`config.mk`:
```
export PLATFORM = asap7
export DESIGN_NAME = fpu_add_input_gen
export DESIGN_NICKNAME = d
export VERILOG_FILES = /design/src/rtl/fpu_add_input_gen.sv
export SDC_FILE = /design/constraint.sdc
export NUM_CORES = 1
export LEC_CHECK = 0
export BUFFER_PORTS_ARGS = -buffer_cell BUFx2_ASAP7_75t_R
export CORE_AREA = 3 3 24.4 18.2
export CORNER = TC
export CTS_BUF_LIST = BUFx4_ASAP7_75t_R
export DETAILED_ROUTE_END_ITERATION = 8
export DIE_AREA = 0 0 27.4 21.2
export HOLD_SLACK_MARGIN = 12.0
export PLACE_DENSITY_LB_ADDON = 0.25
export SYNTH_ARGS = -nofsm -noshare
export SYNTH_HDL_FRONTEND = slang
export SYNTH_SLANG_ARGS = --single-unit
```
`constraint.sdc`:
```
# times in ps, capacitances in fF
create_clock -name clk -period 272 [get_ports clk]
set_input_delay 54.4 -clock clk [delete_from_list [all_inputs] [get_ports clk]]
set_output_delay 54.4 -clock clk [all_outputs]
set_load 5 [all_outputs]
```
`src/rtl/fpu_add_input_gen.sv`:
```
// Purpose : free-running request generator for the FPU add/compare pipe.
//           It needs no inputs other than clk/rst.
// Latency : the first strobe follows the GAP-th rising edge after reset
//           release. Later strobes follow every GAP edges.
// Backpr. : none. The adder is assumed always ready, and the payload holds
//           between strobes.
// Ports   : clk, rst (async, active-low) ; opcode/round_mode/req_id/req_cc_id
//           request fields ; operand1/2 with their pre-decode flags ;
//           add_req one-cycle strobe.
module fpu_add_input_gen #(
  parameter logic [63:0] SEED    = 64'h0123_4567_89AB_CDEF,
  parameter int          GAP     = 4,
  parameter int          NUM_REQ = 0
) (
  input  logic        clk,
  input  logic        rst,
  output logic [7:0]  opcode,
  output logic [1:0]  round_mode,
  output logic [4:0]  req_id,
  output logic [1:0]  req_cc_id,
  output logic [63:0] operand1,
  output logic        oprd1_50_0_neq_0,
  output logic        oprd1_53_32_neq_0,
  output logic        oprd1_exp_neq_0,
  output logic        oprd1_exp_neq_ff,
  output logic [63:0] operand2,
  output logic        oprd2_50_0_neq_0,
  output logic        oprd2_53_32_neq_0,
  output logic        oprd2_exp_neq_0,
  output logic        oprd2_exp_neq_ff,
  output logic        add_req
);

  localparam logic [7:0]  GAP_M1  = 8'(GAP - 1);
  localparam logic [31:0] REQ_MAX = 32'(NUM_REQ);

  logic [7:0]  gap_cnt;
  logic [31:0] req_count;
  logic [31:0] issued;
  logic [63:0] lfsr_a;
  logic [63:0] lfsr_b;

  // Only k[6:0] reaches an output. The rest of the counter has no consumer.
  logic req_count_unused;
  assign req_count_unused = ^req_count[31:7];

  function automatic logic [7:0] op_lut(input logic [2:0] k);
    logic [7:0] op;
    op = 8'h41;
    case (k)
      3'd0: op = 8'h41;  // FADDs
      3'd1: op = 8'h42;  // FADDd
      3'd2: op = 8'h45;  // FSUBs
      3'd3: op = 8'h46;  // FSUBd
      3'd4: op = 8'h51;  // FCMPs
      3'd5: op = 8'h52;  // FCMPd
      3'd6: op = 8'h55;  // FCMPEs
      3'd7: op = 8'h56;  // FCMPEd
      default: op = 8'h41;
    endcase
    return op;
  endfunction

  // Fibonacci step with taps 64,63,61,60. The shift-left form keeps a zero
  // state unreachable from any nonzero seed.
  function automatic logic [63:0] lfsr_step(input logic [63:0] s);
    return {s[62:0], s[63] ^ s[62] ^ s[60] ^ s[59]};
  endfunction

  // Flag order: {50_0, 53_32, exp_neq_0, exp_neq_ff}.
  // A single-precision value lives in the upper word, so its 8-bit exponent
  // is [62:55]. A double's 11-bit exponent is [62:52].
  function automatic logic [3:0] calc_flags(input logic [63:0] op,
                                            input logic        sgl);
    logic ez;
    logic ef;
    if (sgl) begin
      ez = (op[62:55] != 8'h00);
      ef = (op[62:55] != 8'hFF);
    end else begin
      ez = (op[62:52] != 11'h000);
      ef = (op[62:52] != 11'h7FF);
    end
    return {|op[50:0], |op[53:32], ez, ef};
  endfunction

  logic        enabled;
  logic        issue;
  logic [7:0]  nxt_opcode;
  logic        nxt_sgl;
  logic [63:0] nxt_op1;
  logic [63:0] nxt_op2;
  logic [3:0]  nxt_f1;
  logic [3:0]  nxt_f2;

  always_comb begin
    enabled    = (NUM_REQ == 0) || (issued < REQ_MAX);
    issue      = (gap_cnt == GAP_M1) && enabled;
    nxt_opcode = op_lut(req_count[2:0]);
    nxt_sgl    = nxt_opcode[0];
    nxt_op1    = nxt_sgl ? {lfsr_a[63:32], 32'h0} : lfsr_a;
    nxt_op2    = nxt_sgl ? {lfsr_b[63:32], 32'h0} : lfsr_b;
    nxt_f1     = calc_flags(nxt_op1, nxt_sgl);
    nxt_f2     = calc_flags(nxt_op2, nxt_sgl);
  end

  always_ff @(posedge clk or negedge rst) begin
    if (!rst) begin
      gap_cnt           <= '0;
      req_count         <= '0;
      issued            <= '0;
      lfsr_a            <= SEED;
      lfsr_b            <= ~SEED;
      add_req           <= 1'b0;
      opcode            <= '0;
      round_mode        <= '0;
      req_id            <= '0;
      req_cc_id         <= '0;
      operand1          <= '0;
      operand2          <= '0;
      oprd1_50_0_neq_0  <= 1'b0;
      oprd1_53_32_neq_0 <= 1'b0;
      oprd1_exp_neq_0   <= 1'b0;
      oprd1_exp_neq_ff  <= 1'b0;
      oprd2_50_0_neq_0  <= 1'b0;
      oprd2_53_32_neq_0 <= 1'b0;
      oprd2_exp_neq_0   <= 1'b0;
      oprd2_exp_neq_ff  <= 1'b0;
    end else begin
      // The gap counter keeps cycling after NUM_REQ is reached. It is just
      // never allowed to fire again.
      gap_cnt <= (gap_cnt == GAP_M1) ? 8'h00 : gap_cnt + 8'h01;
      add_req <= issue;
      if (issue) begin
        req_count  <= req_count + 32'd1;
        if (issued != 32'hFFFF_FFFF) issued <= issued + 32'd1;
        lfsr_a     <= lfsr_step(lfsr_a);
        lfsr_b     <= lfsr_step(lfsr_b);
        opcode     <= nxt_opcode;
        round_mode <= req_count[6:5];
        req_id     <= req_count[4:0];
        req_cc_id  <= req_count[1:0];
        operand1   <= nxt_op1;
        operand2   <= nxt_op2;
        {oprd1_50_0_neq_0, oprd1_53_32_neq_0, oprd1_exp_neq_0, oprd1_exp_neq_ff} <= nxt_f1;
        {oprd2_50_0_neq_0, oprd2_53_32_neq_0, oprd2_exp_neq_0, oprd2_exp_neq_ff} <= nxt_f2;
      end
    end
  end

endmodule

```
Word level (Yosys, flattened, before mapping) --
Memory sizes are Yosys's and may differ from the RTL's. Index checks and enable logic that the tools add are counted.
Word-level totals: flip-flop bits (word level) 322, memory bits (read-only) 32, bits of input ports 2, memories 1
Memory list:
- (no name shown) | depth 8, width 4, read ports 1, clocked after Yosys merged registers in 0, write ports 0, line 50 | case (k)
Cells by class: add/sub/neg operators 2, equality and inequality tests 5, muxes and demuxes 7, bitwise operators 6, reduce and logical (&&, ||, !) cells 8
Operators by type and width (number):
- OR reduction 51 bit | 2
- two-way mux 32 bit | 2
- OR reduction 22 bit | 2
- adder 32 x 1 -> 32 bit (second input constant) | 1
- != test 11 bit (second input constant) | 2
- nonzero test 11 bit | 2
- != test 8 bit (second input constant) | 2
- nonzero test 8 bit | 2
- adder 8 x 1 -> 8 bit (second input constant) | 1
- equality test 8 x 2 -> 1 bit (second input constant) | 1
- two-way mux 8 bit | 1
- bitwise XOR 1 bit | 6
- two-way mux 1 bit | 4

Depth between registers and ports, before layout --
Gate-level depths: netlist (run 1).
depth after elaboration 3, gate-level depth with buffers 7

Worst setup path after synthesis (run 1) --
No wires, ideal clock.
kind reg-to-reg, from reg gap_cnt[0], to reg lfsr_b[16], setup time 25.8 ps, arrival 230.5 ps, required time 246.2 ps, slack 15.8 ps, cell stages (with the launch flop) 8, period minus slack after synthesis 256.2 ps, cell sequence DFFASRHQNx1 -> NOR2x1 -> NAND3x2 -> INVx3 -> BUFx4f -> BUFx3 -> AND2x2 -> AOI21x1
On the way: longest elaborated chain between the ends 1
Ends and longest elaborated chain:
- start, declared | line 37 | logic [7:0] gap_cnt;
- start signal, assigned | line 132 | gap_cnt <= (gap_cnt == GAP_M1) ? 8'h00 : gap_cnt + 8'h01;
- equality test 8 x 2 -> 1 bit | line 98 | issue = (gap_cnt == GAP_M1) && enabled;
- end signal, assigned | line 113 | lfsr_b <= ~SEED;
- end signal, assigned | line 138 | lfsr_b <= lfsr_step(lfsr_b);
- end, declared | line 41 | logic [63:0] lfsr_b;
Every way passes these cells. A chain may end at the register's enable or synchronous reset.

Final worst setup path (run 1) --
from reg gap_cnt[4], to reg req_count[5]
On the way: longest elaborated chain between the ends 1
Ends and longest elaborated chain:
- equality test 8 x 2 -> 1 bit | line 98
- end signal, assigned | line 135 | req_count <= req_count + 32'd1;
- end, declared | line 38 | logic [31:0] req_count;
Every way passes these cells.

==> flow_metrics.tcl, run 1 <==
set metrics [dict create \
    setup.worst_path.class "reg -> reg" \
    switchingPower_uw 442 \
    syn_area_um2 168 \
    final_cell_mix "257 x DFFASRHQNx1, 257 x TIEHIx1, 144 x INVx1, 130 x AOI21x1, 119 x BUFx2" \
    setup_viol 4 \
    dp_hpwl_um 2490 \
    io_pins 156 \
    rsz0062_at_grt "yes" \
    cts_max_level 2 \
    leakage_uw 0.198 \
    min_period_over_period 1.01 \
    yosys.area.top_type "DFFASRHQNx1" \
    ys_ff_latch 257 \
    post-route-min-period_ps 275 \
    fp.dieH_um 21.2 \
    numCtsBuffers 43 \
    failed_checks "negative setup slack" \
    cts_sinks 257 \
    rows 55 \
    antenna_left 0 \
    hold_slack_ps 30.8 \
    start_util 0.530 \
    drive_gt1_frac 0.333 \
    clock_skew_ps 7.44 \
    die_width_um 27.4 \
    syn_area_per_cell_um2 0.161 \
    tritoncts "done" \
    viasPerCell 6.78 \
    setup_slack_ps -2.94 \
    cap_violations 0 \
    wire_per_inst_um 2.17 \
    ir_worst_vdd_mv 3.62 \
    yosysSeqAreaShare 0.581 \
    syn-instance-count 1040 \
    cp-start-kind "flop" \
    grt_first_pass_wirelength_um 5500 \
    p_int_uw 1030 \
    rr_worst_depth 6 \
    clock.fmax_mhz 3640 \
    power.density_mw_per_mm2 7070 \
    tightest_slew_ps 197 \
    crit_arrival_ps 350 \
    combinationalPowerShare 0.039 \
    outcome "finished with violations" \
    clock_power_share 0.545 \
    clk_path_buf_depth 3 \
    async_flop_share 1.00 \
    ys_warn_count 1 \
    grt_usage 0.0715 \
    synth_ff_type "DFFASRHQNx1" \
    critPathMaxFanout 8 \
    overflow 0 \
    first_pass_iters 4 \
    relSlewSlack 0.384 \
    swShare 0.301 \
    vias 11200 \
    hold_viol 0 \
    p_seq_frac 0.416 \
    ys_top_cells_by_area "DFFASRHQNx1 58%, AOI21x1 9.0%, AND2x2 5.3%" \
    synth_top_cell_area_share 0.581 \
    path_clk_slew_ps 19 \
    drv_slew 0 \
    nNetsFinal 1518 \
    wl_um 3580 \
    place.port_buffers 152 \
    gp_congestion 0.557 \
    cts-root-buf "BUFx4" \
    worstPathRequired_ps 347 \
    synth_cell_types 29 \
    core_um2 317 \
    die-area_um2 581 \
    insertion_delay_ps 96 \
    place_ws_ps -3.57 \
    end_kind "flop" \
    drc 0 \
    syn2layout_area_growth_pct 23.7 \
    grt_pass1_vias 9764 \
    diodes 0 \
    dr.first_iter.drc_count 287 \
    min_path_type "in -> async" \
    grt_max_degree 86 \
]
final cells by class:
class | instances | area, um^2
fill | 1659 | 109
sequential | 257 | 97.4
multi-input combinational | 536 | 56.2
timing repair buffer | 270 | 25.9
tie | 260 | 11.4
inverter | 147 | 6.65
clock buffer | 62 | 6.33
tap | 110 | 3.21
clock inverter | 6 | 0.365
timing repair inverter | 1 | 0.0875
routing by layer:
layer,wire (um),vias to the layer above,global-route usage,share of wire
M7,0,-,0,0
M6,0,0,0,0
M5,148,0,0.0183,0.041
M1,-,4021,-,-
M2,1290,6244,0.170,0.36
M3,1710,762,0.135,0.48
M4,429,148,0.0275,0.12
cells by family after synthesis:
family | after synthesis | synth area share
DFF | 257 | 0.581
AOI/OAI and AO/OA | 250 | 0.171
other | 2 | 0.000521
buffers and inverters | 245 | 0.0854
xor gates and xnor gates | 16 | 0.0153
and+or+nand+nor | 270 | 0.147
through the flow:
stage               cells  instance area, um^2  power [uW]  TNS (ps)  utilization
CTS                  1600                  201        1470     -7.45        0.633
detailed placement   1506                  191         683     -40.5        0.604
global route         1649                  208        1520     -93.4        0.655
floorplan            1298                  179         653         0            -
global placement     1506                  191         682         0        0.604
finish               1649                  208        1470     -5.93        0.655
final timing paths:
kind,slack (ps),to,from
setup / recovery,-3,req_count[5]$_DFFE_PN0P_,gap_cnt[4]$_DFF_PN0_
hold / removal,31,operand2[50]$_DFFE_PN0P_,rst
setup reg to reg,-3,req_count[5]$_DFFE_PN0P_,gap_cnt[4]$_DFF_PN0_
hold reg to reg,56,operand2[18]$_DFFE_PN0P_,operand2[18]$_DFFE_PN0P_
max in group asynchronous,107,lfsr_a[2]$_DFFE_PN1P_,rst
min in group clk,56,operand2[18]$_DFFE_PN0P_,operand2[18]$_DFFE_PN0P_
critical path, stage by stage (launching register included):
cell	delay, ps
DFFASRHQNx1	61
AND4x2	44
NAND3x2	20
BUFx6f	24
BUFx12f	19
OR5x1	49
XOR2x2	35
flip-flops by register name, summed over array words and instances, names as in the netlist:
register / count
round_mode: 2
lfsr_a: 44
oprd2_50_0_neq_0: 1
gap_cnt: 8
req_count: 7
oprd1_exp_neq_ff: 1
oprd2_53_32_neq_0: 1
opcode: 1
operand2: 64
oprd1_50_0_neq_0: 1
oprd2_exp_neq_0: 1
add_req: 1
lfsr_b: 53
req_id: 5
oprd1_53_32_neq_0: 1
operand1: 64
oprd2_exp_neq_ff: 1
oprd1_exp_neq_0: 1
timing repair:
item,4_1_cts,5_1_grt
cloned,2,1
pin swaps,1,12
setup endpoints to repair,39,203
gates resized for setup,9,66
hold endpoints to repair,65,8
hold buffers,3,1
setup buffers,21,49
cell usage after synthesis (5+ instances only):
library cell	instances
AND2x2	101
OR3x1	70
BUFx2	66
AND4x1	17
XOR2x2	11
OR4x1	8
NAND2x1	43
DFFASRHQNx1	257
INVx1	146
AND3x1	11
BUFx3	25
AOI21x1	130
BUFx4f	5
OA21x2	44
XNOR2x2	5
OAI21x1	68
AND5x1	14
power by group through the flow:
stage / sequential [uW] / clock [uW] / combinational, uW
finish: 611 / 800 / 56.7
global route: 610 / 850 / 62.1
CTS: 611 / 806 / 55.4
detailed placement: 628 / 0 / 54.4
global placement: 628 / 0 / 54.2
floorplan: 628 / 0 / 25.2
Power figures use the tool's default switching activity.
==> run 2: changes to the inputs <==
==> constraint.sdc (replaced) <==
# times in ps, capacitances in fF
create_clock -name clk -period 338 [get_ports clk]
set_input_delay 67.6 -clock clk [delete_from_list [all_inputs] [get_ports clk]]
set_output_delay 67.6 -clock clk [all_outputs]
set_load 5 [all_outputs]
==> flow_metrics.tcl, run 2 (synthesis results as in run 1) <==
set metrics [dict create \
    wire_per_inst_um 2.20 \
    grt_max_degree 72 \
    drc 0 \
    io_pins 156 \
    power.density_mw_per_mm2 6110 \
    crit_arrival_ps 390 \
    die_width_um 27.4 \
    setup_slack_ps 19.3 \
    wl_m4_um 396 \
    cap_violations 0 \
    die-area_um2 581 \
    worstPathRequired_ps 410 \
    place_ws_ps 36.7 \
    clock_skew_ps 6.79 \
    setup.worst_path.class "reg -> reg" \
    post_cts_resized 0 \
    tritoncts "done" \
    insertion_delay_ps 95 \
    grt_pass1_vias 9635 \
    top_regs "operand1 (64), operand2 (64), lfsr_b (53)" \
    grt_usage 0.0706 \
    clk_path_buf_depth 3 \
    wl_um 3450 \
    setup_viol 0 \
    rows 55 \
    power.total_uw 1200 \
    dp_hpwl_um 2490 \
    ir_worst_vdd_mv 4.02 \
    leakage_uw 0.168 \
    path_clk_slew_ps 19 \
    diodes 0 \
    relSlewSlack 0.299 \
    end_kind "flop" \
    drv_slew 0 \
    clock.fmax_mhz 3140 \
    cts-root-buf "BUFx4" \
    grt_first_pass_wirelength_um 5420 \
    first_pass_iters 4 \
    tightest_slew_ps 224 \
    core_um2 317 \
    final_cell_mix "257 x DFFASRHQNx1, 257 x TIEHIx1, 155 x BUFx2, 146 x INVx1, 130 x AOI21x1" \
    critPathMaxFanout 53 \
    dr.first_iter.drc_count 226 \
    route.m3.wl_um 1620 \
    vias 10700 \
    nNetsFinal 1433 \
    finalSetupTns_ps 0 \
    viasPerCell 6.80 \
    numCtsBuffers 43 \
    cts_max_level 2 \
    min_path_type "in -> async" \
    start_util 0.530 \
    antenna_left 0 \
    gp_congestion 0.561 \
    post-route-min-period_ps 319 \
    cts_sinks 257 \
    wl_m2_um 1280 \
    place.port_buffers 152 \
    syn2layout_area_growth_pct 17.4 \
    min_period_over_period 0.943 \
    fp.dieH_um 21.2 \
    drive_gt1_frac 0.294 \
    rsz0062_at_grt "no" \
    outcome "finished clean" \
    cp-start-kind "flop" \
    overflow 0 \
    hold_viol 0 \
]
==> run 2: cell types whose count changed in the layout (fill, tap and decap cells not counted), sizes merged <==
cell / before / now
BUF: 332 / 252
INV: 154 / 155
==> run 2: worst max-delay path, cell delays in order (launching register included) <==
cell,delay [ps]
DFFASRHQNx1,71
AND4x1,45
NAND3x2,21
BUFx6f,28
BUFx10,30
OR3x1,49
OAI21x1,11
==> run 2: final timing paths <==
| path | startpoint | end | slack, ps | cells after the start |
|---|---|---|---|---|
| max in group asynchronous | rst | lfsr_a[0]$_DFFE_PN1P_ | 160 | 5 |
| worst min register to register | operand2[21]$_DFFE_PN0P_ | operand2[21]$_DFFE_PN0P_ | 56 | 1 |
| worst min-delay path | rst | lfsr_b[9]$_DFFE_PN1P_ | 29 | 4 |
| min in group clk | operand2[21]$_DFFE_PN0P_ | operand2[21]$_DFFE_PN0P_ | 56 | 1 |
| worst max-delay path | gap_cnt[2]$_DFF_PN0_ | operand1[27]$_DFFE_PN0P_ | 19 | 6 |
| worst max register to register | gap_cnt[2]$_DFF_PN0_ | operand1[27]$_DFFE_PN0P_ | 19 | 6 |
==> run 2: area by class of cell <==
cell class	count	area, um^2
repair buffers	186	15.3
clock inverters	8	0.467
clock buffers	66	6.74
fillers	1677	120
inverters	147	6.53
multi-input cells	536	56.0
tie cells	260	11.4
flip-flops and latches	257	97.4
well taps	110	3.21
==> run 2: layer usage <==
layer / part of all wire / track usage
M7: 0 / 0
M6: 0 / 0
M5: 0.043 / 0.0190
M4: 0.11 / 0.0301
M3: 0.47 / 0.135
M2: 0.37 / 0.162
==> run 2: power by group <==
part	internal (uW)	switching [uW]
sequential	491	0
combinational	4.13	40.4
clock	351	317
==> run 2: metrics by stage <==
stage,hold slack (ps),utilization,instances,area [um^2]
2_1_floorplan,40.9,-,1298,179
3_3_place_gp,56.5,0.598,1491,189
3_5_place_dp,56.0,0.598,1491,189
4_1_cts,21.7,0.622,1569,197
5_1_grt,21.1,0.622,1570,197
6_report,29.4,0.622,1570,197
==> run 2: timing repair <==
item | 4_1_cts | 5_1_grt
hold buffers | 4 | 0
setup buffers | 0 | 1
endpoints found under the setup margin | 0 | 1
hold endpoints to repair | 47 | 0
